[src/rtl/pipe_stage_skid_reg.sv]
// ---------------------------------------------------------------------------
// pipe_stage_skid_reg
//
// An elastic pipeline stage register with a valid/ready handshake. It carries
// one payload bus and one control bus between two pipeline stages. It holds a
// main entry, which drives the outputs, and a skid entry, which catches the
// beat that arrives while the downstream stage is stalling. Because of the
// skid entry, in_ready_o depends only on registered state and on freeze_i.
//
// Flush inserts a bubble: every held entry is killed and its control bits are
// cleared. Freeze holds every register and masks both handshakes.
//
// Parameters:
//   DATA_W             payload width
//   CTRL_W             control-bit width (cleared on flush and reset)
//   ZERO_DATA_ON_FLUSH 1: payload cleared on flush, 0: payload kept
//
// Ports:
//   clk          clock, rising edge
//   rst          asynchronous, active-high reset
//   flush_i      synchronous kill of all held entries
//   freeze_i     stall: no accept, no emit, state held
//   in_valid_i   upstream entry valid
//   in_ready_o   block can accept (no skid entry held and not frozen)
//   in_data_i    upstream payload
//   in_ctrl_i    upstream control bits
//   out_valid_o  main entry valid and not frozen
//   out_ready_i  downstream accepts
//   out_data_o   main-entry payload
//   out_ctrl_o   main-entry control, 0 while the main entry is invalid
//   occupancy_o  number of entries held (0, 1 or 2)
//
// Optional feature (macro PIPE_STAGE_PERF_EN):
//   stall_cnt_o  16-bit saturating count of freeze or downstream-stall cycles
//   flush_cnt_o  16-bit saturating count of flushes that killed entries
// ---------------------------------------------------------------------------
module pipe_stage_skid_reg #(
    parameter int unsigned DATA_W             = 64,
    parameter int unsigned CTRL_W             = 16,
    parameter bit          ZERO_DATA_ON_FLUSH = 1'b1
) (
    input  logic              clk,
    input  logic              rst,
    input  logic              flush_i,
    input  logic              freeze_i,
    input  logic              in_valid_i,
    output logic              in_ready_o,
    input  logic [DATA_W-1:0] in_data_i,
    input  logic [CTRL_W-1:0] in_ctrl_i,
    output logic              out_valid_o,
    input  logic              out_ready_i,
    output logic [DATA_W-1:0] out_data_o,
    output logic [CTRL_W-1:0] out_ctrl_o,
`ifdef PIPE_STAGE_PERF_EN
    output logic [15:0]       stall_cnt_o,
    output logic [15:0]       flush_cnt_o,
`endif
    output logic [1:0]        occupancy_o
);

    // The state encoding is the occupancy count.
    typedef enum logic [1:0] {
        EMPTY = 2'd0,
        ONE   = 2'd1,
        FULL  = 2'd2
    } occState_t;

    occState_t         state_q, state_d;
    logic [DATA_W-1:0] mainData_q, mainData_d;
    logic [CTRL_W-1:0] mainCtrl_q, mainCtrl_d;
    logic [DATA_W-1:0] skidData_q, skidData_d;
    logic [CTRL_W-1:0] skidCtrl_q, skidCtrl_d;

    logic mainValid;
    logic skidValid;
    logic acc;
    logic emit;

    // The valid bits follow from the occupancy state. Freeze masks both
    // handshakes, so a frozen cycle never moves an entry.
    always_comb begin
        mainValid   = (state_q != EMPTY);
        skidValid   = (state_q == FULL);
        in_ready_o  = ~skidValid & ~freeze_i;
        out_valid_o = mainValid & ~freeze_i;
        acc         = in_valid_i & in_ready_o;
        emit        = out_valid_o & out_ready_i;
        out_data_o  = mainData_q;
        out_ctrl_o  = mainValid ? mainCtrl_q : '0;
        occupancy_o = state_q;
    end

    // State and entry storage. Reset kills both entries immediately.
    always_ff @(posedge clk or posedge rst) begin
        if (rst) begin
            state_q    <= EMPTY;
            mainData_q <= '0;
            mainCtrl_q <= '0;
            skidData_q <= '0;
            skidCtrl_q <= '0;
        end else begin
            state_q    <= state_d;
            mainData_q <= mainData_d;
            mainCtrl_q <= mainCtrl_d;
            skidData_q <= skidData_d;
            skidCtrl_q <= skidCtrl_d;
        end
    end

    // Next-state and entry movement. Flush takes priority over everything
    // else and discards any beat presented in the same cycle. A freeze needs
    // no branch of its own: with acc and emit both low, every case holds.
    always_comb begin
        state_d    = state_q;
        mainData_d = mainData_q;
        mainCtrl_d = mainCtrl_q;
        skidData_d = skidData_q;
        skidCtrl_d = skidCtrl_q;

        if (flush_i) begin
            state_d    = EMPTY;
            mainCtrl_d = '0;
            skidCtrl_d = '0;
            if (ZERO_DATA_ON_FLUSH) begin
                mainData_d = '0;
                skidData_d = '0;
            end
        end else begin
            case (state_q)
                EMPTY: begin
                    if (acc) begin
                        state_d    = ONE;
                        mainData_d = in_data_i;
                        mainCtrl_d = in_ctrl_i;
                    end
                end
                ONE: begin
                    if (acc && emit) begin
                        mainData_d = in_data_i;
                        mainCtrl_d = in_ctrl_i;
                    end else if (acc) begin
                        state_d    = FULL;
                        skidData_d = in_data_i;
                        skidCtrl_d = in_ctrl_i;
                    end else if (emit) begin
                        state_d = EMPTY;
                    end
                end
                FULL: begin
                    // The skid entry is older than anything upstream, so it
                    // refills the main entry before in_ready_o rises again.
                    if (emit) begin
                        state_d    = ONE;
                        mainData_d = skidData_q;
                        mainCtrl_d = skidCtrl_q;
                        skidCtrl_d = '0;
                    end
                end
                default: begin
                    state_d = EMPTY;
                end
            endcase
        end
    end

`ifdef PIPE_STAGE_PERF_EN
    logic [15:0] stallCnt_q, stallCnt_d;
    logic [15:0] flushCnt_q, flushCnt_d;

    // Both counters saturate, so a long freeze cannot wrap back to a small
    // value.
    always_comb begin
        stallCnt_d = stallCnt_q;
        flushCnt_d = flushCnt_q;
        if ((freeze_i || (out_valid_o && !out_ready_i)) && (stallCnt_q != 16'hFFFF)) begin
            stallCnt_d = stallCnt_q + 16'd1;
        end
        if (flush_i && (state_q != EMPTY) && (flushCnt_q != 16'hFFFF)) begin
            flushCnt_d = flushCnt_q + 16'd1;
        end
    end

    // Counter registers, cleared together with the datapath.
    always_ff @(posedge clk or posedge rst) begin
        if (rst) begin
            stallCnt_q <= '0;
            flushCnt_q <= '0;
        end else begin
            stallCnt_q <= stallCnt_d;
            flushCnt_q <= flushCnt_d;
        end
    end

    assign stall_cnt_o = stallCnt_q;
    assign flush_cnt_o = flushCnt_q;
`endif

endmodule
[config.mk]
export PLATFORM = ihp-sg13g2
export DESIGN_NAME = pipe_stage_skid_reg
export DESIGN_NICKNAME = d
export VERILOG_FILES = /design/src/rtl/pipe_stage_skid_reg.sv
export SDC_FILE = /design/constraint.sdc
export NUM_CORES = 1
export LEC_CHECK = 0
export ABC_AREA = 1
export ABC_CLOCK_PERIOD_IN_PS = 7500
export BUFFER_PORTS_ARGS = -buffer_cell sg13g2_buf_4
export CORE_MARGIN = 17
export CORE_UTILIZATION = 45
export CTS_CLUSTER_SIZE = 6
export DETAILED_ROUTE_END_ITERATION = 8
export PLACE_DENSITY_LB_ADDON = 0.25
export SLEW_MARGIN = 40
export SYNTH_ARGS = -nofsm -noshare
export SYNTH_HDL_FRONTEND = slang
export SYNTH_SLANG_ARGS = --single-unit
export TNS_END_PERCENT = 30
[constraint.sdc]
create_clock -name clk -period 7.5 [get_ports clk]
set_input_delay 0.375 -clock clk [delete_from_list [all_inputs] [get_ports clk]]
set_output_delay 0.375 -clock clk [all_outputs]
set_load 0.03 [all_outputs]
==> flow_metrics.tcl, run 1 <==
set metrics [dict create \
    setup_viol 0 \
    final_common_cell "nand2_1" \
    cts_buffers 49 \
    dp.cells 1094 \
    maxCapViolations 0 \
    finalCritPeriodShare 0.284 \
    grt_overflow 0 \
    finalNetCount 1231 \
    ys_ff_latch 162 \
    p_per_area_nw_per_um2 144 \
    final_cell_mix "279 x nand2_1, 169 x buf_4, 162 x dfrbpq_1" \
    numPortBuffers 169 \
    grt_start_max_net_pins 17 \
    violations "fanout limit" \
    status "finished with violations" \
    rr_startpoint "occupancy_o[0]" \
    ios 170 \
    dr_wl_metal3_um 12900 \
    rsz0062_at_grt "no" \
    multi_input_area_um2 5010 \
    cp-start-kind "register" \
    synth_nets 966 \
    reg2reg_depth 13 \
    place_hpwl_um 22500 \
    final.setup.tns_ns 0 \
    insertion_delay_ns 0.37 \
    hp-class "in2reg" \
    r2r_setup_slack_ns 5.37 \
    cts_setup_buffers 0 \
    yosysTopAreaCell "dfrbpq_1" \
    initial_core_util 0.461 \
    routed_wl_um 28600 \
    cts_resized 0 \
    yosys.cell_types.count 21 \
    final_cells 1145 \
    clk_pin_slew_ns 0.03 \
    wire_per_inst_um 25.0 \
    min_path_cells 3 \
    synth_area_um2 14200 \
    peakVddDrop_mv 4.01 \
    regToRegEndpoint "out_data_o[22]" \
    slew_headroom 0.873 \
    drv_fanout 1 \
    fp.dieH_um 212 \
    ant_nets 0 \
    synth_cells 880 \
    drt-initial-drc-count 299 \
    ys_top_cells_by_area "dfrbpq_1 56%, nand2_1 14%, nand3b_1 5.7%" \
    synth_top_area_frac 0.559 \
    tightest_slew_ns 0.319 \
    drive_gt1_frac 0.196 \
    fillCellCount 1641 \
    grt_pass1_vias 6911 \
    cp_data_required_time_ns 7.75 \
    cts_sinks 162 \
    synth-seq-area-share 0.559 \
    htree_levels 5 \
    finalMaxSlewViolations 0 \
    drt-metal2-wl_um 15200 \
    dieArea_um2 44800 \
    hold_end "skidData_q[60]" \
    dr_wl_metal4_um 443 \
    max-clock-path-buffers 3 \
    hold_buffers 0 \
    antenna_found_initial 0 \
    grt_pass1_wl_um 44800 \
    ctsRootBufferMaster "buf_8" \
    routabilityCongestion 0.506 \
    cp-end-kind "register" \
    diodes 0 \
    avgSynthCellArea_um2 16.1 \
    fin_crit_ns 2.13 \
    firstDrtPassIters 4 \
    drc 0 \
    rows 46 \
    seqCellArea_um2 7940 \
    ys_warn_count 1 \
    p_leak_nw 921 \
    highest_layer "Metal4" \
    fmax_ghz 0.469 \
    crit_type "reg2reg" \
    hp-start "in_data_i[60]" \
    finalHoldViolCount 0 \
    cp.arrival_ns 2.38 \
    nWellTaps 0 \
    cts_tree "built" \
    via_per_inst 5.78 \
    fin_skew_ns 0.00576 \
    dieWidth_um 212 \
    cp_max_fo 8 \
    coreArea_um2 30800 \
    syn_to_final_growth_pct 28.5 \
    num_vias 6613 \
    track_usage 0.0849 \
]
-- Yosys cell counts, drive strengths merged --
| master | count |
|---|---|
| o21ai | 64 |
| dfrbpq | 162 |
| nor2 | 10 |
| a22oi | 64 |
| a21o | 16 |
| nor3 | 2 |
| nand2 | 282 |
| nor2b | 17 |
| nand3 | 21 |
| buf | 69 |
| nand4 | 18 |
| nand3b | 64 |
| a21oi | 2 |
| inv | 89 |
-- critical path, cell delays in order, from the launching register on --
cell      delay [ns]
dfrbpq_1        0.25
nor2_1          0.15
nor3_2          0.16
inv_2           0.07
nand2_2         0.08
inv_1           0.06
a21oi_2         0.12
buf_1           0.20
buf_1           0.18
buf_1           0.19
buf_1           0.20
buf_1           0.20
nand3b_1        0.11
nand2_1         0.04
-- registers in the layout (all words and copies together), names as in the netlist --
register	flops
out_data_o	64
skidData_q	64
mainCtrl_q	16
skidCtrl_q	16
occupancy_o	2
-- worst max path at each step --
stage	depth (start not counted)	endpoint	start
5_1_grt	13	out_data_o[19]	occupancy_o[0]
3_5_place_dp	14	out_data_o[27]	out_ready_i
2_1_floorplan	1	mainCtrl_q[0]	rst
3_3_place_gp	14	out_data_o[20]	freeze_i
4_1_cts	13	out_data_o[27]	occupancy_o[0]
6_report	13	out_data_o[22]	occupancy_o[0]
-- cell type report --
| cell class | instances | area share |
|---|---|---|
| multi-input combinational | 560 | 0.275 |
| clock inverter | 2 | 0.000597 |
| timing repair buffer | 283 | 0.180 |
| clock buffer | 49 | 0.0825 |
| inverter | 89 | 0.0267 |
| sequential | 162 | 0.435 |
-- power breakdown --
part	internal, W	switching (W)
Sequential	0.00130	0.0000373
Combinational	0.000152	0.000208
Clock	0.000633	0.000283
Total	0.00209	0.000528
-- kinds of logic after synthesis --
group,count (synthesis),share of synthesized area
AO/OA/AOI/OAI,146,0.106
buffers and inverters,158,0.0874
AND/OR/NAND/NOR,414,0.247
flip-flops,162,0.559
-- per-stage QoR --
step | utilization | hold slack, ns | total power, W | setup WS, ns | cell area (um2)
2_1_floorplan | - | 0.263 | 0.00157 | 4.16 | 14200
6_report | 0.592 | 0.182 | 0.00262 | 5.37 | 18200
3_3_place_gp | 0.543 | 0.275 | 0.00171 | 5.39 | 16700
4_1_cts | 0.592 | 0.158 | 0.00263 | 5.38 | 18200
5_1_grt | 0.592 | 0.156 | 0.00270 | 5.16 | 18200
3_5_place_dp | 0.543 | 0.278 | 0.00171 | 5.30 | 16700
-- metal layers --
layer	vias to the layer above	global-route usage
Metal2	2975	0.210
Metal4	0	0
Metal3	93	0.138
Metal1	3545	-
Metal5	-	0
Power figures use the tool's default switching activity.
==> inputs of run 2 (changes only) <==
ABC_CLOCK_PERIOD_IN_PS = 2100   (was 7500)
clock period = 2.1 ns   (was 7.5 ns; I/O delays follow)
==> run 2 against run 1 <==
  * The run still ends with fanout limit unresolved
  * Power increased to 3.6 times the previous value
  * Fmax up 31%
  * Global-route usage increased by 0.74 points
  * Clock skew barely moved
  * Sequential share of layout area down 3.3 points
  * Non-clock buffer count grew 103
  * Combinational power grew to 3.9 times the previous value
  * Hold slack got worse by 0.16 ns
  * Highest routed layer unchanged
==> flow_metrics.tcl, run 2 (synthesis results as in run 1) <==
set metrics [dict create \
    final.setup.tns_ns 0 \
    ctsRootBufferMaster "buf_8" \
    rsz0062_at_grt "no" \
    coreArea_um2 30800 \
    crit_path_start "occupancy_o[0]" \
    antenna_found_initial 0 \
    ant_nets 0 \
    via_per_inst 5.49 \
    routabilityCongestion 0.508 \
    cpMaxStageDelayCell "nor2_1" \
    grt_pass1_vias 7499 \
    p_leak_nw 855 \
    finalNetCount 1334 \
    setup_viol 0 \
    cpLargestDelayFamily "simple AND/OR/NAND/NOR gates" \
    final_cell_mix "279 x nand2_1, 169 x buf_4, 162 x dfrbpq_1" \
    insertion_delay_ns 0.37 \
    max_stage_delay_ns 0.23 \
    rows 46 \
    maxCapViolations 0 \
    cts_sinks 162 \
    syn_to_final_growth_pct 39.1 \
    drv_fanout 1 \
    rr_startpoint "occupancy_o[0]" \
    clk_pin_slew_ns 0.02 \
    numPortBuffers 169 \
    p_per_area_nw_per_um2 479 \
    htree_levels 5 \
    place_hpwl_um 23300 \
    finish.utilization 0.641 \
    finalHoldViolCount 0 \
    reg2reg_depth 11 \
    finalCritPeriodShare 0.775 \
    drc 0 \
    drive_gt1_frac 0.188 \
    max-clock-path-buffers 3 \
    finalMaxSlewViolations 0 \
    fp.dieH_um 212 \
    cp_data_required_time_ns 2.35 \
    hp-class "in2async" \
    peakVddDrop_mv 10.7 \
    cp-end-kind "register" \
    routed_wl_um 30500 \
    cts_tree "built" \
    diodes 0 \
    fin_crit_ns 1.63 \
    cts_buffers 49 \
    place_area_um2 16900 \
    grt_overflow 0 \
    track_usage 0.0923 \
    regToRegEndpoint "mainCtrl_q[15]" \
    cts_setup_buffers 0 \
    r2r_setup_slack_ns 0.47 \
    initial_core_util 0.461 \
    path_cells "inv_1, nand2_1, nor2_1, nand2_2, inv_1, a21oi_2, nand2_2, buf_1, buf_1, nand2_1, nand2_1" \
    num_vias 6849 \
    firstDrtPassIters 4 \
    dieArea_um2 44800 \
    crit_top_cell "nand2_1" \
    cp-start-kind "register" \
    path_buf_inv 4 \
    drt-initial-drc-count 305 \
    fmax_ghz 0.615 \
    fin_skew_ns 0.00589 \
    grt_start_max_net_pins 17 \
    wire_per_inst_um 24.5 \
    slew_headroom 0.845 \
    nWellTaps 0 \
    dieWidth_um 212 \
    cp.arrival_ns 1.87 \
    final_common_cell "nand2_1" \
    grt_pass1_wl_um 48800 \
    ios 170 \
    crit_type "reg2reg" \
    fin_area_um2 19700 \
    tightest_slew_ns 0.389 \
    cts_resized 0 \
    fillCellCount 1548 \
    status "finished with violations" \
    violations "fanout limit" \
    cp_max_fo 8 \
]
run 2: worst max-delay path by stage:
stage	depth (start not counted)	to	slack, ns
after floorplan	1	mainCtrl_q[0]	0.38
after global placement	11	out_data_o[17]	0.52
after CTS	9	out_data_o[21]	0.49
after global routing	11	out_data_o[13]	0.29
after detailed placement	11	out_data_o[17]	0.48
final	11	mainCtrl_q[15]	0.47
run 2: repair_timing:
action | CTS | global route
endpoints found under the hold margin | 110 | 0
hold buffers | 79 | 0
endpoints found under the setup margin | 0 | 0
run 2: layout make-up:
class                      count  area (um2)  share of cell area
clock inverter                 2        10.9            0.000552
clock buffer                  49        1500              0.0762
timing repair buffer         386        4780               0.242
multi-input combinational    560        5010               0.254
inverter                      89         488              0.0247
sequential                   162        7940               0.402
run 2: stage by stage:
stage / hold WS, ns / std cells / power [W] / setup slack, ns
after floorplan: 0.215 / 880 / 0.00559 / 0.383
final: 0.0186 / 1248 / 0.00946 / 0.473
after detailed placement: 0.278 / 1118 / 0.00615 / 0.485
after global placement: 0.276 / 1118 / 0.00614 / 0.517
after CTS: 0.00285 / 1248 / 0.00951 / 0.488
after global routing: 0.00508 / 1248 / 0.00978 / 0.295
run 2: metal layers:
layer | share of wire | wire [um] | track usage | vias up
Metal5 | 0 | 0 | 0 | -
Metal4 | 0.0077 | 235 | 0 | 0
Metal3 | 0.44 | 13300 | 0.146 | 45
Metal2 | 0.56 | 17000 | 0.233 | 3059
Metal1 | - | - | - | 3745
run 2: worst register-to-register path, delay by kind of cell (launching register included):
family          cells  stage delay, ns
flops               1            0.22
simple gates        6            0.68
compound gates      1            0.09
buf+inv             4            0.52
run 2: report_power, final:
group | switching, W | internal, W
Sequential | 0.000134 | 0.00465
Combinational | 0.000775 | 0.000641
Clock | 0.000995 | 0.00226
Total | 0.00190 | 0.00755
==> inputs of run 3 (changes only) <==
ABC_AREA = 0   (was 1)
ABC_CLOCK_PERIOD_IN_PS = 1500   (was 2100)
clock period = 1.5 ns   (was 2.1 ns; I/O delays follow)
==> run 3 against run 2 <==
  * The run still ends with fanout limit unresolved
  * Fmax up 16%
  * Critical endpoint is now out_data_o[48]
  * Largest power group unchanged
  * Count of clock-buffer cells in the layout is the same
  * Power is 28% higher
  * Register-to-register slack got worse by 0.37 ns
  * Sequential power up 29%
  * Non-clock buffer count rose by 13
  * Hold slack got worse by 0.0012 ns
==> flow_metrics.tcl, run 3 <==
set metrics [dict create \
    cts_tree "built" \
    yosys.cell_types.count 28 \
    ctsRootBufferMaster "buf_8" \
    cts_buffers 49 \
    final_common_cell "buf_4" \
    final_cell_mix "171 x buf_4, 162 x dfrbpq_1, 133 x nor3_2" \
    nWellTaps 0 \
    metal3_usage 0.148 \
    clk_pin_slew_ns 0.03 \
    ant_nets 0 \
    fillCellCount 1807 \
    max_stage_delay_ns 0.29 \
    cts_sinks 162 \
    routabilityCongestion 0.520 \
    initial_core_util 0.461 \
    p_total_w 0.0121 \
    grt_start_max_net_pins 17 \
    ys_warn_count 1 \
    synthFlopType "dfrbpq_1" \
    drive_gt1_frac 0.420 \
    grt_overflow 0 \
    place_area_um2 18900 \
    drc 0 \
    r2r_setup_slack_ns 0.10 \
    fin_skew_ns 0.00852 \
    antenna_found_initial 0 \
    dieArea_um2 51500 \
    fin_crit_ns 1.40 \
    fp.dieH_um 227 \
    synth.area.mux_share 0.104 \
    place_hpwl_um 25800 \
    via_per_inst 6.02 \
    fin_area_um2 21800 \
    synth_top_area_frac 0.474 \
    grt_pass1_wl_um 55000 \
    finalHoldViolCount 0 \
    drt-initial-drc-count 329 \
    slew_headroom 0.883 \
    coreArea_um2 36400 \
    wire_per_inst_um 30.7 \
    max-clock-path-buffers 3 \
    syn_to_final_growth_pct 29.9 \
    htree_levels 5 \
    cp-end-kind "register" \
    firstDrtPassIters 4 \
    ys_ff_latch 162 \
    p_per_area_nw_per_um2 558 \
    yosysTopAreaCell "dfrbpq_1" \
    avgSynthCellArea_um2 22.0 \
    rsz0062_at_grt "no" \
    grt_pass1_vias 7795 \
    numPortBuffers 169 \
    seqCellArea_um2 7940 \
    path_cells "nand2b_2, o21ai_1, buf_2, buf_1, a21oi_2, nor3_2" \
    fmax_ghz 0.716 \
    maxCapViolations 0 \
    cts_setup_buffers 0 \
    cp_data_required_time_ns 1.74 \
    synth-seq-area-share 0.474 \
    ys_top_cells_by_area "dfrbpq_1 47%, nor3_2 13%, mux2_1 10%" \
    drv_fanout 1 \
    routed_wl_um 34900 \
    final.setup.tns_ns 0 \
    synth_xor_area_frac 0 \
    synth_compound_area_frac 0.121 \
    synth_area_um2 16800 \
    num_vias 6850 \
    cpMaxStageDelayCell "buf_1" \
    cp_max_fo 8 \
    hp-class "in2reg" \
    cp.arrival_ns 1.63 \
    yosysMostFrequentCell "dfrbpq_1" \
    synth_simple_gate_area_frac 0.209 \
    setup_viol 0 \
    diodes 0 \
    synth_cells 763 \
    synth_common_cells "162 x dfrbpq_1, 133 x nor3_2, 96 x mux2_1" \
    ios 170 \
    violations "fanout limit" \
    dieWidth_um 227 \
    grt_use_metal2 0.223 \
    synth_nets 849 \
    crit_type "reg2reg" \
    insertion_delay_ns 0.37 \
    synth_comb_area_leader "simple AND/OR/NAND/NOR gates" \
    peakVddDrop_mv 6.27 \
    holdWs_ns 0.0174 \
    track_usage 0.0912 \
    use_metal4 0.000933 \
    finalCritPeriodShare 0.931 \
    finalNetCount 1223 \
    busiest_layer "Metal2" \
    rows 50 \
    multi_input_area_um2 7280 \
    tightest_slew_ns 0.293 \
    finalMaxSlewViolations 0 \
    cp-start-kind "register" \
    p_leak_nw 1110 \
    status "finished with violations" \
]
[run 3: cell count changes after synthesis, sizes merged, moves of 62 or more]
| cell | previous run | this run |
|---|---|---|
| nand2 | 282 | 0 |
| nor3 | 2 | 161 |
| mux2 | 0 | 96 |
| inv | 89 | 2 |
| a21oi | 2 | 82 |
| and2 | 0 | 80 |
| a22oi | 64 | 1 |
| nand3b | 64 | 1 |
| o21ai | 64 | 2 |
[run 3: per-stage QoR]
stage / utilization / cells / setup slack (ns)
after CTS: 0.598 / 1137 / 0.102
after floorplan: - / 763 / 0.299
after global placement: 0.519 / 1003 / 0.144
after detailed placement: 0.519 / 1003 / 0.118
after global routing: 0.598 / 1137 / 0.0103
final: 0.598 / 1137 / 0.103
[run 3: final cells by class]
class | count | area share
clock inverter | 2 | 0.000500
clock buffer | 49 | 0.0691
timing repair buffer | 399 | 0.230
inverter | 2 | 0.000834
sequential | 162 | 0.365
multi-input combinational | 523 | 0.335
[run 3: what timing repair did]
item                      in CTS  in global routing
hold endpoints to repair      85                  0
hold buffers                  83                  0
gates resized for setup        0                  0
[run 3: cell families (layout without fill, tap and decap cells)]
kind of cell | after synthesis | in the layout
AND/OR/NAND/NOR | 277 | 277
buffers and inverters | 78 | 452
multiplexers | 96 | 96
AO/OA/AOI/OAI | 150 | 150
flip-flops | 162 | 162
[run 3: path summary, 6_finish.rpt]
| check | startpoint | end | depth (start not counted) |
|---|---|---|---|
| max in group asynchronous | rst | out_data_o[13] | 4 |
| worst max register to register | occupancy_o[1] | out_data_o[48] | 6 |
| worst min register to register | mainCtrl_q[10] | mainCtrl_q[10] | 2 |
| worst min-delay path | flush_i | out_data_o[58] | 3 |
| worst max-delay path | occupancy_o[1] | out_data_o[48] | 6 |
| min in group asynchronous | rst | skidData_q[4] | 3 |
[run 3: metal layers]
metal	routed length [um]	vias to the layer above
Metal1	-	3579
Metal2	18700	3203
Metal3	15800	68
Metal4	430	0
Metal5	0	-
[run 3: power by group]
part	switching (W)	internal [W]	total, W
sequential	0.0000901	0.00610	0.00619
clock	0.00144	0.00316	0.00461
combinational	0.000680	0.000666	0.00135
total	0.00221	0.00993	0.0121
[run 3: critical path: cells and delay by family, from the launching register on]
kind | cells | cell delay [ns]
simple gates | 2 | 0.27
buf+inv | 2 | 0.49
compound gates | 2 | 0.24
flops | 1 | 0.25
